--- config.mk ---
export PLATFORM = asap7
export DESIGN_NAME = lsq_ret_bundle_buf
export DESIGN_NICKNAME = d
export VERILOG_FILES = /design/src/rtl/lsq_ret_bundle_buf.sv
export SDC_FILE = /design/constraint.sdc
export NUM_CORES = 2
export LEC_CHECK = 0
export BUFFER_PORTS_ARGS = -buffer_cell BUFx3_ASAP7_75t_R
export CAP_MARGIN = 20
export CORE_ASPECT_RATIO = 0.8
export CORE_MARGIN = 2
export CORE_UTILIZATION = 60
export CORNER = WC
export CTS_CLUSTER_DIAMETER = 40
export CTS_CLUSTER_SIZE = 16
export DETAILED_ROUTE_END_ITERATION = 8
export PLACE_DENSITY = 0.82
export SLEW_MARGIN = 20
export SYNTH_ARGS = -nofsm -noshare
export SYNTH_HDL_FRONTEND = slang
export SYNTH_SLANG_ARGS = --single-unit
--- constraint.sdc ---
# times in ps, capacitances in fF
create_clock -name clk -period 1830 [get_ports clk]
set_clock_uncertainty 10 [all_clocks]
set_input_delay 183 -clock clk [delete_from_list [all_inputs] [get_ports clk]]
set_output_delay 183 -clock clk [all_outputs]
set_load 2 [all_outputs]
--- src/rtl/lsq_ret_bundle_buf.sv ---
// Per-thread FIFO of LSQ retire bundles: allocated in program order at dispatch,
// slots completed by two LSU ports, head presented to the retire decision logic.
`ifndef LSQSHARE_WIDTH
`define LSQSHARE_WIDTH 16
`endif

module lsq_ret_bundle_buf #(
    parameter int unsigned DEPTH     = 16,
    parameter bit          THREAD_ID = 1'b0,
    parameter int unsigned SHR_W     = `LSQSHARE_WIDTH,
    localparam int unsigned PTR_W    = $clog2(DEPTH)
) (
    input  logic             clk,
    input  logic             rst,
    input  logic             alloc_en,
    input  logic [5:0]       alloc_II,
    input  logic [5:0]       alloc_mask,
    input  logic [23:0]      alloc_slotII,
    input  logic [SHR_W-1:0] alloc_shr,
    output logic             alloc_rdy,
    output logic [PTR_W-1:0] alloc_ptr,
    input  logic             cmplA_en,
    input  logic [PTR_W-1:0] cmplA_ptr,
    input  logic [2:0]       cmplA_slot,
    input  logic             cmplA_excpt,
    input  logic [3:0]       cmplA_exbits,
    input  logic             cmplA_ldconfl,
    input  logic             cmplA_waitconfl,
    input  logic             cmplB_en,
    input  logic [PTR_W-1:0] cmplB_ptr,
    input  logic [2:0]       cmplB_slot,
    input  logic             cmplB_excpt,
    input  logic [3:0]       cmplB_exbits,
    input  logic             cmplB_ldconfl,
    input  logic             cmplB_waitconfl,
    output logic             dataB_ready,
    output logic [5:0]       dataB_ret_mask,
    output logic [5:0]       dataB_excpt,
    output logic [5:0]       dataB_ld_confl,
    output logic [5:0]       dataB_wait_confl,
    output logic [23:0]      dataB_exbits,
    output logic [5:0]       dataB_II,
    output logic [3:0]       dataB_II0,
    output logic [3:0]       dataB_II1,
    output logic [3:0]       dataB_II2,
    output logic [3:0]       dataB_II3,
    output logic [3:0]       dataB_II4,
    output logic [3:0]       dataB_II5,
    output logic [SHR_W-1:0] dataB_data_shr,
    output logic             dataB_thread,
    input  logic             dataB_enOut,
    input  logic             except,
    input  logic             except_thread,
    output logic [PTR_W:0]   count
);

    localparam int unsigned SLOTS = 6;

    logic [DEPTH-1:0] valid_q;
    logic [5:0]       done_q   [DEPTH];
    logic [5:0]       mask_q   [DEPTH];
    logic [5:0]       excpt_q  [DEPTH];
    logic [5:0]       ldc_q    [DEPTH];
    logic [5:0]       wc_q     [DEPTH];
    logic [23:0]      exbits_q [DEPTH];
    logic [5:0]       ii_q     [DEPTH];
    logic [23:0]      slot_ii_q[DEPTH];
    logic [SHR_W-1:0] shr_q    [DEPTH];
    logic [PTR_W-1:0] head_q;
    logic [PTR_W-1:0] tail_q;
    logic [PTR_W:0]   count_q;

    logic       head_valid;
    logic       alloc_fire;
    logic       pop_fire;
    logic       flush;
    logic [5:0] hit_a;
    logic [5:0] hit_b;
    logic [23:0] head_slot_ii;

    assign head_valid = valid_q[head_q];
    assign dataB_ready = head_valid & (&done_q[head_q]);
    assign alloc_rdy  = count_q < (PTR_W+1)'(DEPTH);
    assign alloc_fire = alloc_en & alloc_rdy;
    assign pop_fire   = dataB_enOut & dataB_ready;
    assign flush      = except & (except_thread == THREAD_ID);

    // Completion only lands on a live, masked slot 0..5; the head being popped drops it.
    assign hit_a = {SLOTS{cmplA_en & valid_q[cmplA_ptr] & ~(pop_fire & (cmplA_ptr == head_q))}}
                 & mask_q[cmplA_ptr] & (6'b000001 << cmplA_slot);
    assign hit_b = {SLOTS{cmplB_en & valid_q[cmplB_ptr] & ~(pop_fire & (cmplB_ptr == head_q))}}
                 & mask_q[cmplB_ptr] & (6'b000001 << cmplB_slot);

    always_ff @(posedge clk) begin
        if (rst) begin
            valid_q <= '0;
            head_q  <= '0;
            tail_q  <= '0;
            count_q <= '0;
            for (int i = 0; i < int'(DEPTH); i++) begin
                done_q[i]    <= '0;
                mask_q[i]    <= '0;
                excpt_q[i]   <= '0;
                ldc_q[i]     <= '0;
                wc_q[i]      <= '0;
                exbits_q[i]  <= '0;
                ii_q[i]      <= '0;
                slot_ii_q[i] <= '0;
                shr_q[i]     <= '0;
            end
        end else if (flush) begin
            valid_q <= '0;
            head_q  <= '0;
            tail_q  <= '0;
            count_q <= '0;
        end else begin
            // Port B is applied after port A so it wins on a shared ptr+slot.
            for (int s = 0; s < int'(SLOTS); s++) begin
                if (hit_a[s]) begin
                    done_q[cmplA_ptr][s]        <= 1'b1;
                    excpt_q[cmplA_ptr][s]       <= cmplA_excpt;
                    ldc_q[cmplA_ptr][s]         <= cmplA_ldconfl;
                    wc_q[cmplA_ptr][s]          <= cmplA_waitconfl;
                    exbits_q[cmplA_ptr][4*s+:4] <= cmplA_exbits;
                end
            end
            for (int s = 0; s < int'(SLOTS); s++) begin
                if (hit_b[s]) begin
                    done_q[cmplB_ptr][s]        <= 1'b1;
                    excpt_q[cmplB_ptr][s]       <= cmplB_excpt;
                    ldc_q[cmplB_ptr][s]         <= cmplB_ldconfl;
                    wc_q[cmplB_ptr][s]          <= cmplB_waitconfl;
                    exbits_q[cmplB_ptr][4*s+:4] <= cmplB_exbits;
                end
            end
            if (alloc_fire) begin
                valid_q[tail_q]   <= 1'b1;
                done_q[tail_q]    <= ~alloc_mask;
                mask_q[tail_q]    <= alloc_mask;
                excpt_q[tail_q]   <= '0;
                ldc_q[tail_q]     <= '0;
                wc_q[tail_q]      <= '0;
                exbits_q[tail_q]  <= '0;
                ii_q[tail_q]      <= alloc_II;
                slot_ii_q[tail_q] <= alloc_slotII;
                shr_q[tail_q]     <= alloc_shr;
                tail_q            <= tail_q + PTR_W'(1);
            end
            if (pop_fire) begin
                valid_q[head_q] <= 1'b0;
                head_q          <= head_q + PTR_W'(1);
            end
            count_q <= count_q + (PTR_W+1)'(alloc_fire) - (PTR_W+1)'(pop_fire);
        end
    end

    // Head view; everything reads zero while the head entry is empty.
    assign dataB_ret_mask   = head_valid ? mask_q[head_q]   : '0;
    assign dataB_excpt      = head_valid ? excpt_q[head_q]  : '0;
    assign dataB_ld_confl   = head_valid ? ldc_q[head_q]    : '0;
    assign dataB_wait_confl = head_valid ? wc_q[head_q]     : '0;
    assign dataB_exbits     = head_valid ? exbits_q[head_q] : '0;
    assign dataB_II         = head_valid ? ii_q[head_q]     : '0;
    assign dataB_data_shr   = head_valid ? shr_q[head_q]    : '0;
    assign head_slot_ii     = head_valid ? slot_ii_q[head_q] : '0;
    assign dataB_II0        = head_slot_ii[3:0];
    assign dataB_II1        = head_slot_ii[7:4];
    assign dataB_II2        = head_slot_ii[11:8];
    assign dataB_II3        = head_slot_ii[15:12];
    assign dataB_II4        = head_slot_ii[19:16];
    assign dataB_II5        = head_slot_ii[23:20];
    assign dataB_thread     = THREAD_ID;

    assign alloc_ptr = tail_q;
    assign count     = count_q;

endmodule

Yosys cells after proc, flatten, opt, wreduce, memory -nomap -nowiden
Memory sizes are Yosys's and may differ from the RTL's. A register that Yosys moved wholly into a read port is not among the register bits.
Index checks and enable logic that the tools add are counted.
{"block": "word_totals", "latch_bits": 0, "input_bits": 88, "regBits": 29, "memories": 9, "mem_bits_rw": 1600, "romBits": 0, "wordCells": 223}
{"memory": "exbits_q", "depth": 16, "word_bits": 24, "rd": 1, "rd_clocked_by_memory_dff": 1, "write_ports": 16, "line": "65", "rtl": "logic [23:0] exbits_q [DEPTH];"}
{"memory": "slot_ii_q", "depth": 16, "word_bits": 24, "rd": 1, "rd_clocked_by_memory_dff": 1, "write_ports": 16, "line": "67", "rtl": "logic [23:0] slot_ii_q[DEPTH];"}
{"memory": "shr_q", "depth": 16, "word_bits": 16, "rd": 1, "rd_clocked_by_memory_dff": 1, "write_ports": 16, "line": "68", "rtl": "logic [SHR_W-1:0] shr_q [DEPTH];"}
{"memory": "done_q", "depth": 16, "word_bits": 6, "rd": 1, "rd_clocked_by_memory_dff": 1, "write_ports": 16, "line": "60", "rtl": "logic [5:0] done_q [DEPTH];"}
{"memory": "excpt_q", "depth": 16, "word_bits": 6, "rd": 1, "rd_clocked_by_memory_dff": 1, "write_ports": 16, "line": "62", "rtl": "logic [5:0] excpt_q [DEPTH];"}
{"memory": "ii_q", "depth": 16, "word_bits": 6, "rd": 1, "rd_clocked_by_memory_dff": 1, "write_ports": 16, "line": "66", "rtl": "logic [5:0] ii_q [DEPTH];"}
{"memory": "+3 memories"}
{"block": "classes", "mux": 151, "multipliers": 0, "n_reduce_logical": 23, "n_div": 0, "bitwise": 21, "n_shift": 2, "n_addsub": 4, "magnitude_cmp": 7, "eq_ne": 2}
{"cell": "$mux W6", "count": 29}
{"cell": "$mux W4", "count": 37}
{"cell": "$mux W24", "count": 6}
{"cell": "$mux W16", "count": 6}
{"cell": "$reduce_or A24 Y1", "count": 4}
{"cell": "$reduce_or A6 Y1", "count": 14}
{"cell": "$mux W1", "count": 68}
{"cell": "$and A6 B6 Y6", "count": 4}
{"cell": "$lt A4 B5 Y1 const B", "count": 4}
{"cell": "$and A16 B16 Y16", "count": 1}
{"cell": "$not A16 Y16", "count": 1}
{"cell": "$or A16 B16 Y16", "count": 1}
{"cell": "$reduce_or A16 Y1", "count": 1}
{"cell": "$bmux W1 S4", "count": 3}
{"cell": "$shl A1 B3 Y6 const A", "count": 2}
{"cell": "$and A1 B1 Y1", "count": 10}
{"cell": "$add A4 B1 Y4 const B", "count": 2}
{"cell": "$demux W1 S4", "count": 2}
{"cell": "$eq A4 B4 Y1", "count": 2}
{"cell": "$ge A4 B1 Y1 const B", "count": 2}
{"cell": "$not A6 Y6", "count": 1}
{"cell": "$reduce_and A6 Y1", "count": 1}
{"cell": "$add A5 B1 Y5", "count": 1}
{"cell": "$lt A5 B5 Y1 const B", "count": 1}
{"cell": "other kinds (4)", "count": 7}

Logic depth before layout (Yosys ltp)
{"block": "depth", "word_depth": 15, "mapped_depth": 16, "depth_no_buf": 12}

Worst setup path after synthesis
No wires, ideal clock.
{"block": "synth_path", "path_kind": "in2reg", "startpoint": "in cmplA_ptr[1]", "endpoint": "mem exbits_q[15][0]", "slack_ps": 1032.8, "path_stages": 15, "required_ps": 1791.6, "n_path_buf": 6, "setup_ps": 28.4, "arrival_time_ps": 758.7, "path_cell_list": "BUFx6f BUFx12f BUFx3 BUFx2 NOR2x1 AO21x1 AOI211x1 OA33x2 AOI21x1 AND2x4 BUFx2 AOI221x1 BUFx2 AOI21x1 OA21x2"}
{"element": "start: declaration", "line": "23", "rtl": "input logic [PTR_W-1:0] cmplA_ptr,"}
{"element": "end: declaration", "line": "65"}

==> impl_metrics.ini <==
[run_status]
status = complete, but fails checks
violations = slew limit

[critical_path]
worstPathRequired_ps = 1637
max_stage_delay_ps = 156
cp-start-kind = flip-flop
crit_path_end_kind = primary output
crit_slowest_cell = DFFHQNx3
critPathKind = reg -> out
worstPathMaxFanout = 76
cp_common_cell = BUFx5
path_cells = BUFx5 -> BUFx16f -> BUFx16f -> BUFx5 -> BUFx5 -> BUFx3 -> NAND2x1 -> OA211x2 -> OR3x1 -> OA211x2 -> OA21x2 -> BUFx3
arrival_ps = 1242

[routing]
route.detailed.drc = 0
drtIter0Drc = 4597
drt-total-wl_mm = 41.7
drtPass1Iterations = 7
route.antenna.remaining_nets = 0
via_count = 112000
post_drt_wl_per_cell_um = 3.90
viasPerCell = 10.5

[synthesis]
synth_most_common_cell = DFFHQNx1
synth_flop_cell = DFFHQNx1
synth_largest_area_cell = DFFHQNx1
synth_top_area_share_pct = 34.4
syn_area_um2 = 1380
ys_warn_count = 1
syn_inst = 11100
synthTopCellsByCount = DFFHQNx1 (1633), BUFx2 (1362), NAND2x1 (1139), OA211x2 (1059), OA21x2 (1051)
ys_ff_latch = 1633
syn_nets = 11200
synth-seq-area-share_pct = 34.4
avgSynthCellArea_um2 = 0.125
async_reset_ff_share_pct = 0
synth.top_cells.by_area = DFFHQNx1 (34%), OA211x2 (8.9%), OA21x2 (7.7%)
synth_cell_types = 46

[global_routing]
grt_pass1_wl_mm = 58.8
overflow = 0
grt_pass1_vias = 93500
grt_max_degree = 110
grt_use_total_pct = 17.3

[sta]
drv_slew = 18
finalHoldWorstSlack_ps = 76.4
setup_viol = 0
period_share_pct = 78.4
finalHoldViolations = 0
slew_headroom_pct = -4.88
rsz0062_at_grt = no
worst_slew_pin_slew_ps = 336
finalSetupTns_ps = 0
period_minus_slack_ps = 1435
max_freq_mhz = 697

[finish]
nNetsFinal = 10300
syn2layout_area_growth_pct = 0.448
layout-drive-gt1-share_pct = 31.9
multi_input_area_um2 = 761
ff_latch_area_um2 = 476
fill_cells = 10800
diodes = 0

[placed_design]
dp_hpwl_mm = 25.6
place_congestion = 0.662
buffer_ports.inserted = 192

[clock_network]
holdBufCountCts = 0
cts_root_buffer = BUFx16f
htreeDepth = 3
cts_buffers = 112
cts_resized = 0
clockBufferDepth = 3
cts_setup_buffers = 0
clock-sinks = 1633
clk_latency_ps = 157
clk_pin_slew_ps = 20
cts_tree = built

[power_and_ir_drop]
power_mw = 1.89
leakagePower_nw = 19400
vdd_drop_max_uv = 1330
powerDensity_nw_per_um2 = 1360

[die]
die_area_um2 = 2710
start_util_pct = 60.5
die_h_um = 47.0
core_area_um2 = 2290
ios = 194
core.rowCount = 158
die_w_um = 57.7

[flow_run]
max-cap-violations = 0

[min_path]
hold_class = reg -> reg
==> kinds of logic (layout without fill, tap and decap cells) <==
logic type	after synthesis	count (layout)	synth area share (%)
AOI/OAI and AO/OA	4363	4363	35.9
and+or+nand+nor	2839	2839	18.9
buffers and inverters	2228	1349	10.6
DFF	1633	1633	34.4
xor gates and xnor gates	15	15	0.174
adders and majority gates	1	1	0.0147
other	1	1	0.00316
==> worst max-delay path: cells and delay by family (launching register included) <==
family	cells	cell delay (ps)
buf+inv	7	592
compound gates	3	163
simple gates	2	78
flops	1	156
==> layer usage <==
layer	vias to the layer above	global-route usage [%]	routed length, um
M7	-	0.0223	6
M6	4	0.804	391
M5	228	3.81	1650
M4	1807	10.4	9790
M3	13600	32.0	18300
M2	58700	38.6	11500
M1	37700	-	-
==> cell usage in the layout, fill, tap and decap left out, types with 14 or more instances in the layout <==
master	synthesis	layout
NOR3x1	67	67
AND3x2	29	29
AOI21x1	144	144
BUFx6f	37	30
OA21x2	1051	1051
BUFx16f	0	20
NOR2x1	65	65
NAND2x1	1139	1139
OR3x1	373	373
INVx1	699	693
AND3x1	555	555
AO21x1	660	660
BUFx2	1362	85
BUFx3	117	301
BUFx5	1	59
AND4x1	87	87
AND5x1	20	20
AOI221x1	41	41
AOI22x1	43	43
AO32x1	205	205
DFFHQNx1	1633	1629
OR5x1	16	16
OAI21x1	609	609
AND2x2	377	377
OA211x2	1059	1059
AO221x1	448	448
OR2x2	14	14
OR4x1	48	48
BUFx24	0	115
AOI211x1	60	60
NAND3x1	29	29
==> cell type report <==
cell class / instances / share of cell area [%]
Tap cell: 476 / 0.998
Timing Repair Buffer: 517 / 4.00
Clock inverter: 5 / 0.145
Multi-Input combinational cell: 7218 / 54.7
Tie cell: 1 / 0.00315
Sequential cell: 1633 / 34.2
Inverter: 701 / 2.23
Clock buffer: 126 / 3.67
==> path summary, 6_finish.rpt <==
check	start	to	slack (ps)	cells after the start
setup / recovery	flip-flop	dataB_data_shr[11]	395	12
setup reg to reg	flip-flop	wc_q[14][1]	466	14
hold / removal	exbits_q[0][10]	exbits_q[0][10]	76	1
hold reg to reg	exbits_q[0][10]	exbits_q[0][10]	76	1
==> through the flow <==
| stage | util [%] | instances | setup slack (ps) | cell area (um2) |
|---|---|---|---|---|
| final | 60.8 | 10700 | 395 | 1390 |
| after global routing | 60.8 | 10700 | 381 | 1390 |
| after CTS | 60.1 | 10600 | 424 | 1380 |
| after detailed placement | 57.8 | 10500 | 536 | 1320 |
| after global placement | 57.6 | 10400 | 567 | 1320 |
| after floorplan | - | 11100 | 1033 | 1380 |
==> state kept, by name, indices dropped and copies added, names as in the netlist, named ones only <==
| signal | count |
|---|---|
| slot_ii_q | 384 |
| count | 5 |
| ii_q | 96 |
| wc_q | 96 |
| valid_q | 16 |
| alloc_ptr | 4 |
| excpt_q | 96 |
| exbits_q | 384 |
| head_q | 4 |
| mask_q | 96 |
| done_q | 96 |
| ldc_q | 96 |
| shr_q | 256 |
==> where the power goes <==
part	internal, mW	leakage (nW)	switching, mW
registers	0.860	4360	0.0179
clock network	0.501	1170	0.306
logic	0.0846	13900	0.105
Note: power is estimated with default switching activity, not from simulation.
